==> src/rtl/seq_detect_if.sv <==
// seq_detect_if: serial data, enable/clear and match/state/count outputs of the pattern detector
interface seq_detect_if #(
  parameter int LEN   = 4,
  parameter int CNT_W = 8
);
  localparam int SW = $clog2(LEN);
  logic             a;
  logic             c;
  logic             clr;
  logic             n;
  logic [SW-1:0]    state;
  logic [CNT_W-1:0] count;
  modport master (output a, c, clr, input n, state, count);
  modport slave  (input a, c, clr, output n, state, count);
endinterface

==> src/rtl/seq_detect.sv <==
// seq_detect: KMP prefix-tracking serial pattern detector with registered match pulse and saturating count
module seq_detect #(
  parameter int             LEN     = 4,
  parameter logic [LEN-1:0] PATTERN = 4'b1011,
  parameter int             OVERLAP = 1,
  parameter int             CNT_W   = 8
) (
  input logic         clk,
  input logic         rst,
  seq_detect_if.slave bus
);
  localparam int SW = $clog2(LEN);
  // Longest suffix of (first k pattern bits, then b) that is a prefix, capped at LEN-1;
  // at k=LEN-1 with a matching b this yields the overlap restart state.
  function automatic int nxt(int k, logic b);
    int  m;
    logic ok;
    for (int l = (k + 1 < LEN - 1) ? k + 1 : LEN - 1; l > 0; l--) begin
      ok = 1'b1;
      for (int j = 0; j < l; j++) begin
        m = k + 1 - l + j;
        ok = ok & ((((m < k) ? PATTERN[LEN-1-m] : b)) == PATTERN[LEN-1-j]);
      end
      if (ok) return l;
    end
    return 0;
  endfunction
  logic [SW-1:0]    nt0 [LEN];
  logic [SW-1:0]    nt1 [LEN];
  logic [SW-1:0]    state_q, ns;
  logic [CNT_W-1:0] count_q;
  logic             n_q, hit;
  for (genvar k = 0; k < LEN; k++) begin : g_nt
    assign nt0[k] = SW'(nxt(k, 1'b0));
    assign nt1[k] = SW'(nxt(k, 1'b1));
  end
  always_comb begin
    hit = (state_q == SW'(LEN - 1)) && (bus.a == PATTERN[0]);
    ns  = (hit && OVERLAP == 0) ? '0 : (bus.a ? nt1[state_q] : nt0[state_q]);
  end
  always_ff @(posedge clk or posedge rst)
    if (rst) begin
      state_q <= '0;
      n_q     <= 1'b0;
      count_q <= '0;
    end else if (bus.clr) begin
      state_q <= '0;
      n_q     <= 1'b0;
      count_q <= '0;
    end else begin
      n_q <= bus.c && hit;
      if (bus.c) state_q <= ns;
      if (bus.c && hit && count_q != '1) count_q <= count_q + 1'b1;
    end
  assign bus.state = state_q;
  assign bus.n     = n_q;
  assign bus.count = count_q;
endmodule
==> src/flat_wrapper.sv <==
// flat-port wrapper written by rule: the top's interface ports become plain ports
module seq_detect_flat 
#(
  parameter int             LEN     = 4,
  parameter logic [LEN-1:0] PATTERN = 4'b1011,
  parameter int             OVERLAP = 1,
  parameter int             CNT_W   = 8
)
  (clk, rst, bus_a, bus_c, bus_clr, bus_n, bus_state, bus_count);
  seq_detect_if #(.LEN(LEN), .CNT_W(CNT_W)) bus_i ();
  input logic clk;
  input logic rst;
  input wire logic [$bits(bus_i.a)-1:0] bus_a;
  input wire logic [$bits(bus_i.c)-1:0] bus_c;
  input wire logic [$bits(bus_i.clr)-1:0] bus_clr;
  output wire logic [$bits(bus_i.n)-1:0] bus_n;
  output wire logic [$bits(bus_i.state)-1:0] bus_state;
  output wire logic [$bits(bus_i.count)-1:0] bus_count;
  assign bus_i.a = bus_a;
  assign bus_i.c = bus_c;
  assign bus_i.clr = bus_clr;
  assign bus_n = bus_i.n;
  assign bus_state = bus_i.state;
  assign bus_count = bus_i.count;
  seq_detect #(.LEN(LEN), .PATTERN(PATTERN), .OVERLAP(OVERLAP), .CNT_W(CNT_W)) u_core (.clk(clk), .rst(rst), .bus(bus_i));
endmodule
==> config.mk <==
export PLATFORM = asap7
export DESIGN_NAME = seq_detect_flat
export DESIGN_NICKNAME = d
export VERILOG_FILES = /design/src/rtl/seq_detect_if.sv /design/src/rtl/seq_detect.sv /design/src/flat_wrapper.sv
export SDC_FILE = /design/constraint.sdc
export NUM_CORES = 1
export LEC_CHECK = 0
export ABC_CLOCK_PERIOD_IN_PS = 180
export BUFFER_PORTS_ARGS = -buffer_cell BUFx4_ASAP7_75t_R
export CAP_MARGIN = 20
export CORE_MARGIN = 2
export CORE_UTILIZATION = 40
export CORNER = BC
export CTS_BUF_LIST = BUFx8_ASAP7_75t_R
export CTS_CLUSTER_SIZE = 28
export DETAILED_ROUTE_END_ITERATION = 16
export PLACE_DENSITY = 0.71
export SETUP_SLACK_MARGIN = 5.0
export SLEW_MARGIN = 15
export SYNTH_ARGS = -nofsm -noshare
export SYNTH_HDL_FRONTEND = slang
export SYNTH_SLANG_ARGS = --single-unit
==> constraint.sdc <==
# times in ps, capacitances in fF
create_clock -name clk -period 180 [get_ports clk]
set_clock_uncertainty 5 [all_clocks]
set_input_delay 18 -clock clk [delete_from_list [all_inputs] [get_ports clk]]
set_output_delay 18 -clock clk [all_outputs]
set_load 3 [all_outputs]
# After elaboration in Yosys (flattened, before gate mapping)
# Cells that the tools add are included.
dict set report classes {
  addsub 1
  mul 0
  div 0
  magnitude_cmp 1
  eq_ne 2
  shift 0
  mux 12
  bitwise 1
  reduce_logical 5
}
# op n
set ops {}
lappend ops {{8-bit 2-to-1 mux} 2}
lappend ops {{2-bit 2-to-1 mux} 7}
lappend ops {{8-bit by 1-bit adder with 8-bit output (second input constant)} 1}
lappend ops {{2-bit binary-select mux with 2-bit select} 2}
lappend ops {{8-bit inequality test (second input constant)} 1}
lappend ops {{2-bit nonzero test} 2}
lappend ops {{3-bit >= comparator (second input constant)} 1}
lappend ops {{1-bit logical AND} 3}
lappend ops {{2-bit NOT with 3-bit output} 1}
lappend ops {{2-bit equality test (second input constant)} 1}
lappend ops {{1-bit 2-to-1 mux} 1}
dict set report word_totals {
  regBits 11
  latchBits 0
  mem_bits_rw 0
  mem_bits_ro 0
  inputBits 5
  output_inout_bits 11
  elab_cells 25
  mem_count 0
}

# Depth between registers and ports, before layout
# Gate-level depths: netlist of run 1.
dict set report depth {
  word_depth 7
  ltp_mapped 5
  mapped_depth_nobuf 4
}

# Worst setup path after synthesis of run 1
# Ideal clock, no wire load.
dict set report synth_path {
  path_type {register to register}
  startpoint {register u_core.count_q[0] (netlist: u_core.bus.count[0])}
  endpoint {register u_core.count_q[2] (netlist: u_core.bus.count[2])}
  setup_time_ps 14.6
  arrival_ps 149.6
  required_time_ps 160.4
  slack_ps 10.8
  path_stages_with_launch 5
  n_path_buf 0
  synth_period_minus_slack_ps 169.2
  path_cell_list {DFFASRHQNx1 > INVx1 > AND5x1 > AND5x1 > AO21x2}
}
dict set report synth_between {
  elab_chain_len 3
  elab_cells_between_ends 6
  cone_classes {add/sub (1); eq/ne (1); mux (2); reduce/logical (2)}
}
# element line
set synth_lines {}
lappend synth_lines {{start, declared} seq_detect.sv:31} ;# logic [CNT_W-1:0] count_q;
lappend synth_lines {{start signal, assigned} seq_detect.sv:53} ;# if (bus.c && hit && count_q != '1) count_q <= count_q + 1'b1;
lappend synth_lines {{8-bit by 1-bit adder with 8-bit output / 8-bit inequality test (equally long branches)} seq_detect.sv:53}
lappend synth_lines {{8-bit 2-to-1 mux / 1-bit logical AND (equally long branches)} seq_detect.sv:53}
lappend synth_lines {{8-bit 2-to-1 mux / 2-bit nonzero test (equally long branches)} -}
# Parallel ways exist; a longest one is shown, timed or not. The select of a mux whose other input is x is not followed.
# A chain may end at the register's enable or synchronous reset.

# Final worst setup path of run 1
# Ends and elaborated chain as after synthesis.

==> results of run 1 <==
sequential cells by signal, summed over array words and instances (netlist names):
signal	flops
u_core.bus.count	8
u_core.bus.state	2
u_core.bus.n	1
cell usage after synthesis:
library cell / count
NOR3x1: 2
AND5x1: 5
OR2x2: 2
OA21x2: 2
DFFASRHQNx1: 11
NAND2x1: 1
OR4x2: 2
OAI21x1: 1
OR4x1: 2
AO21x2: 3
OA211x2: 2
AOI21x1: 1
OR3x2: 2
AND3x1: 3
INVx3: 1
AND2x2: 1
AO21x1: 3
INVx1: 14
OR5x1: 1
OR3x1: 2
AOI211x1: 1
BUFx6f: 2
NOR2x1: 5
TIEHIx1: 1
kinds of logic after synthesis:
| family | count (synthesis) | share of synthesized area (%) |
|---|---|---|
| AND/OR/NAND/NOR | 28 | 30.4 |
| buffers and inverters | 17 | 10.3 |
| AO/OA/AOI/OAI | 13 | 14.9 |
| flip-flops | 11 | 43.9 |
| other | 1 | 0.461 |
path summary, 6_finish.rpt:
path,to,startpoint,slack [ps],depth (start not counted)
max,u_core.bus.count[2],u_core.bus.count[0],9,4
min,u_core.bus.count[4],rst,0.7,2
max reg2reg,u_core.bus.count[2],u_core.bus.count[0],9,4
min reg2reg,u_core.bus.count[7],u_core.bus.count[7],40,1
max in group asynchronous,u_core.bus.count[2],rst,158,2
min in group clk,u_core.bus.count[0],bus_clr,8,3
per-stage QoR:
| step | total power, W | setup slack, ps | std cells | hold WS, ps |
|---|---|---|---|---|
| 2_1_floorplan | 0.0000662 | 10.8 | 80 | 12.6 |
| 3_3_place_gp | 0.0000718 | 13.6 | 132 | 29.6 |
| 3_5_place_dp | 0.0000718 | 11.6 | 132 | 29.9 |
| 4_1_cts | 0.000183 | 9.99 | 137 | 1.17 |
| 5_1_grt | 0.000187 | 5.28 | 137 | 2.76 |
| 6_report | 0.000182 | 9.38 | 137 | 0.693 |
worst max-delay path: stages (launching register included):
cell         delay (ps)
DFFASRHQNx1          52
OR3x2                36
OR3x2                32
AND5x1               22
AO21x2               18
layout make-up:
| class | count | area, µm² | share of cell area (%) |
|---|---|---|---|
| Multi-Input combinational cell | 41 | 4.30 | 32.5 |
| Sequential cell | 11 | 4.17 | 31.5 |
| Timing Repair Buffer | 21 | 2.04 | 15.4 |
| Tap cell | 34 | 0.991 | 7.49 |
| Inverter | 15 | 0.685 | 5.18 |
| Clock buffer | 3 | 0.525 | 3.96 |
| Tie cell | 11 | 0.481 | 3.63 |
| Clock inverter | 1 | 0.0437 | 0.330 |
power by group through the flow:
stage          Clock [W]  Sequential [W]  Combinational, W
2_1_floorplan          0       0.0000543         0.0000118
3_3_place_gp           0       0.0000544         0.0000173
3_5_place_dp           0       0.0000544         0.0000174
4_1_cts         0.000112       0.0000535         0.0000179
5_1_grt         0.000115       0.0000535         0.0000191
6_report        0.000111       0.0000535         0.0000180
metal layers:
| layer | track usage [%] | part of all wire [%] | vias to the layer above |
|---|---|---|---|
| M7 | 0 | 0 | - |
| M6 | 0 | 0 | 0 |
| M5 | 1.95 | 4.9 | 0 |
| M4 | 2.08 | 12 | 10 |
| M3 | 6.53 | 47 | 43 |
| M2 | 7.04 | 36 | 409 |
| M1 | - | - | 297 |
repair_timing:
item | 4_1_cts | 5_1_grt
resized for setup | 0 | 0
hold buffers | 1 | 0
endpoints found under the setup margin | 0 | 1
hold endpoints to repair | 3 | 0
==> impl_metrics.toml, run 1 <==
[timing]
finalHoldViolCount = 0
maxSlewHeadroom_pct = 78.6
fmaxAchievable_mhz = 5860
rsz0062_at_grt = "false"
fin_tns_setup_ps = 0
period_share_pct = 94.8
setup_viol = 0
worstMarginPinSlew_ps = 68.6
finalCriticalPeriod_ps = 171
drv_slew = 0

[critical_path]
critPathLaunchType = "flop"
crit_fanout = 6
path_class = "flop to flop"
end_kind = "flop"
crit_arrival_ps = 194
required_ps = 203

[cells_and_area]
synthToLayoutAreaGrowth_pct = 39.5
fin_util_pct = 60.0
nets = 109
num_antenna_cells = 0
drive_gt1_share_pct = 37.9
fin_area_um2 = 13.2
nFillCells = 116
final_cell_mix = "INVx1, BUFx4, DFFASRHQNx1, TIEHIx1"

[pwr]
switching_power_w = 0.0000468
seq_power_share_pct = 29.3
p_clk_share_pct = 60.8
p_sw_share_pct = 25.6
power_density_nw_per_um2 = 13800
leakagePower_nw = 7.02
combPwrFrac_pct = 9.9
ir_drop_uv = 5260
power.internal_w = 0.000136

[clock_tree]
path_clk_slew_ps = 9
htreeDepth = 1
numCtsBuffers = 3
cts_setup_buffers = 0
clockBufferDepth = 2
cts.sinks = 11
insertion_delay_ps = 32
cts_root_buffer = "BUFx8"
cts_tree = "built"

[detailed_routing]
wl_m2_um = 74
m3_length_um = 96
postRouteWirelength_um = 205
postRouteAntennaNets = 0
via_count = 759
first_pass_iters = 2
vias_per_cell = 5.54
wire_per_inst_um = 1.50
wl_m4_um = 24
drt_iter0_markers = 32
drc_errors = 0

[grt]
grt_max_degree = 12
grt_use_total_pct = 3.57
grt_pass1_wl_um = 352
first_global_vias = 750
gr-total-overflow = 0

[yosys]
synthCells = 70
synth_top_area_cell = "DFFASRHQNx1"
synth-seq-cells = 11
synth.top_cell.area_share_pct = 43.9
synth-seq-area-share_pct = 43.9
synth_warnings = 1
ys_types = 24
netlist_area_um2 = 9.49
synth_area_leaders = "DFFASRHQNx1, INVx1, AND5x1"
avgSynthCellArea_um2 = 0.136

[min_path]
hold_class = "input pin to async pin"

[die]
die-width_um = 8.87
num_io_pins = 16
die_area_um2 = 78.7
rows = 17
initial_core_util_pct = 43.0
die_h_um = 8.87
core_um2 = 22.1

[placed_design]
placed_area_um2 = 12.6
place.gp.congestion = 0.525
io_buffers = 15
dp_hpwl_um = 155

[run]
maxCapViolCount = 0

[status]
status = "complete, no violations"
Note: power is estimated with default switching activity, not from simulation.
==> run 2: changes to the inputs <==
--- a/config.mk
+++ b/config.mk
@@ -14,6 +14,7 @@
 export CTS_BUF_LIST = BUFx8_ASAP7_75t_R
 export CTS_CLUSTER_SIZE = 28
 export DETAILED_ROUTE_END_ITERATION = 16
+export GPL_TIMING_DRIVEN = 0
 export PLACE_DENSITY = 0.71
 export SETUP_SLACK_MARGIN = 5.0
 export SLEW_MARGIN = 15
==> run 2 against run 1 <==
Compared with the run above:
- the flow now finishes with violations (hold timing)
- clock-buffer cell count unchanged
- utilization decreased by 0.79 points
- clock power about the same
- sequential share of layout area increased by 0.42 points
- sequential power about the same
- combinational power increased by 6%
- critical path type unchanged
- highest routed layer unchanged
==> impl_metrics.toml, run 2 (synthesis results as in run 1) <==
[timing]
rsz0062_at_grt = "false"
fin_tns_setup_ps = 0
maxSlewHeadroom_pct = 79.6
period_share_pct = 96.0
worstMarginPinSlew_ps = 65.3
setup_viol = 0
finalCriticalPeriod_ps = 173
fmaxAchievable_mhz = 5790
whs_ps = -0.0673
drv_slew = 0
finalHoldViolCount = 1

[die]
num_io_pins = 16
die_h_um = 8.87
core_um2 = 22.1
initial_core_util_pct = 43.0
rows = 17
die_area_um2 = 78.7
die-width_um = 8.87

[cells_and_area]
synthToLayoutAreaGrowth_pct = 37.6
drive_gt1_share_pct = 36.0
nets = 106
largest_reg_flops = 8
layout_commonest_cell = "INVx1"
num_antenna_cells = 0
fin_area_um2 = 13.1
final_cell_mix = "INVx1, BUFx4, DFFASRHQNx1, TIEHIx1"

[detailed_routing]
postRouteWirelength_um = 197
drc_errors = 0
drt_iter0_markers = 6
vias_per_cell = 5.70
first_pass_iters = 2
wire_per_inst_um = 1.47
via_count = 764
postRouteAntennaNets = 0

[clock_tree]
path_clk_slew_ps = 9
cts_resized = 0
clockBufferDepth = 2
cts_root_buffer = "BUFx8"
holdBufCountCts = 2
cts_tree = "built"
cts_setup_buffers = 0
htreeDepth = 1
insertion_delay_ps = 32
cts.sinks = 11
numCtsBuffers = 3

[critical_path]
crit_arrival_ps = 196
crit_slowest_cell = "DFFASRHQNx1"
required_ps = 203
critPathLaunchType = "flop"
end_kind = "flop"
critPathMostFrequentCell = "OR3x2"
path_class = "flop to flop"
path_cells = "OR3x2 > OR3x2 > AND5x1 > AO21x2"
crit_fanout = 6
slowest_delay_ps = 54

[min_path]
hold_class = "input pin to async pin"

[run]
maxCapViolCount = 0

[pwr]
power_density_nw_per_um2 = 14100
p_total_w = 0.000184
ir_drop_uv = 4960
leakagePower_nw = 6.64

[placed_design]
place.gp.congestion = 0.524
placed_area_um2 = 12.3
io_buffers = 14
dp_hpwl_um = 157

[grt]
grt_pass1_wl_um = 323
grt_use_total_pct = 3.26
gr-total-overflow = 0
grt_max_degree = 12
first_global_vias = 739

[status]
status = "finished, violations left"
violations = "hold timing"
run 2: cell count changes in the layout (fill, tap and decap cells not counted), sizes merged:
cell	before	now
BUF	24	21
run 2: routing by layer:
layer	wire length, µm	vias up	track usage [%]	share of wire [%]
M5	8	0	1.53	4.1
M3	93	56	6.18	47
M6	0	0	0	0
M1	-	291	-	-
M7	0	-	0	0
M2	65	405	5.99	33
M4	29	12	2.39	15
run 2: critical path: cells and delay by family, from the launching register on:
kind	cells	cell delay, ps
and+or+nand+nor	3	91
AOI/OAI and AO/OA	1	17
DFF	1	54
run 2: layout make-up:
| cell class | count | area (µm²) |
|---|---|---|
| fill | 144 | 9.00 |
| multi-input combinational | 41 | 4.30 |
| sequential | 11 | 4.17 |
| timing repair buffer | 16 | 1.57 |
| tap | 34 | 0.991 |
| inverter | 15 | 0.685 |
| clock buffer | 3 | 0.525 |
| tie | 11 | 0.481 |
| buffer | 2 | 0.292 |
| clock inverter | 1 | 0.0437 |
run 2: power breakdown:
group          switching [W]  internal (W)
Combinational      0.0000115    0.00000745
Sequential       0.000000943     0.0000526
Clock              0.0000348     0.0000765
Total              0.0000473      0.000136
run 2: metrics by stage:
step,utilization (%),std cells,worst slack [ps],hold slack [ps]
floorplan,-,80,10.8,12.6
global placement,56.0,128,10.3,21.2
detailed placement,56.0,128,10.1,21.4
CTS,59.2,134,8.36,0.348
global route,59.2,134,5.28,1.09
finish,59.2,134,7.26,-0.0673
run 2: worst paths after layout:
path                                      from  depth (start not counted)                   to  slack (ps)
setup / recovery           u_core.bus.count[2]                          4  u_core.bus.count[5]           7
hold / removal                             rst                          2  u_core.bus.count[6]       -0.07
setup reg to reg           u_core.bus.count[2]                          4  u_core.bus.count[5]           7
hold reg to reg            u_core.bus.count[7]                          1  u_core.bus.count[7]          37
max in group asynchronous                  rst                          2  u_core.bus.state[0]         159
min in group clk                       bus_clr                          3  u_core.bus.count[0]         0.7
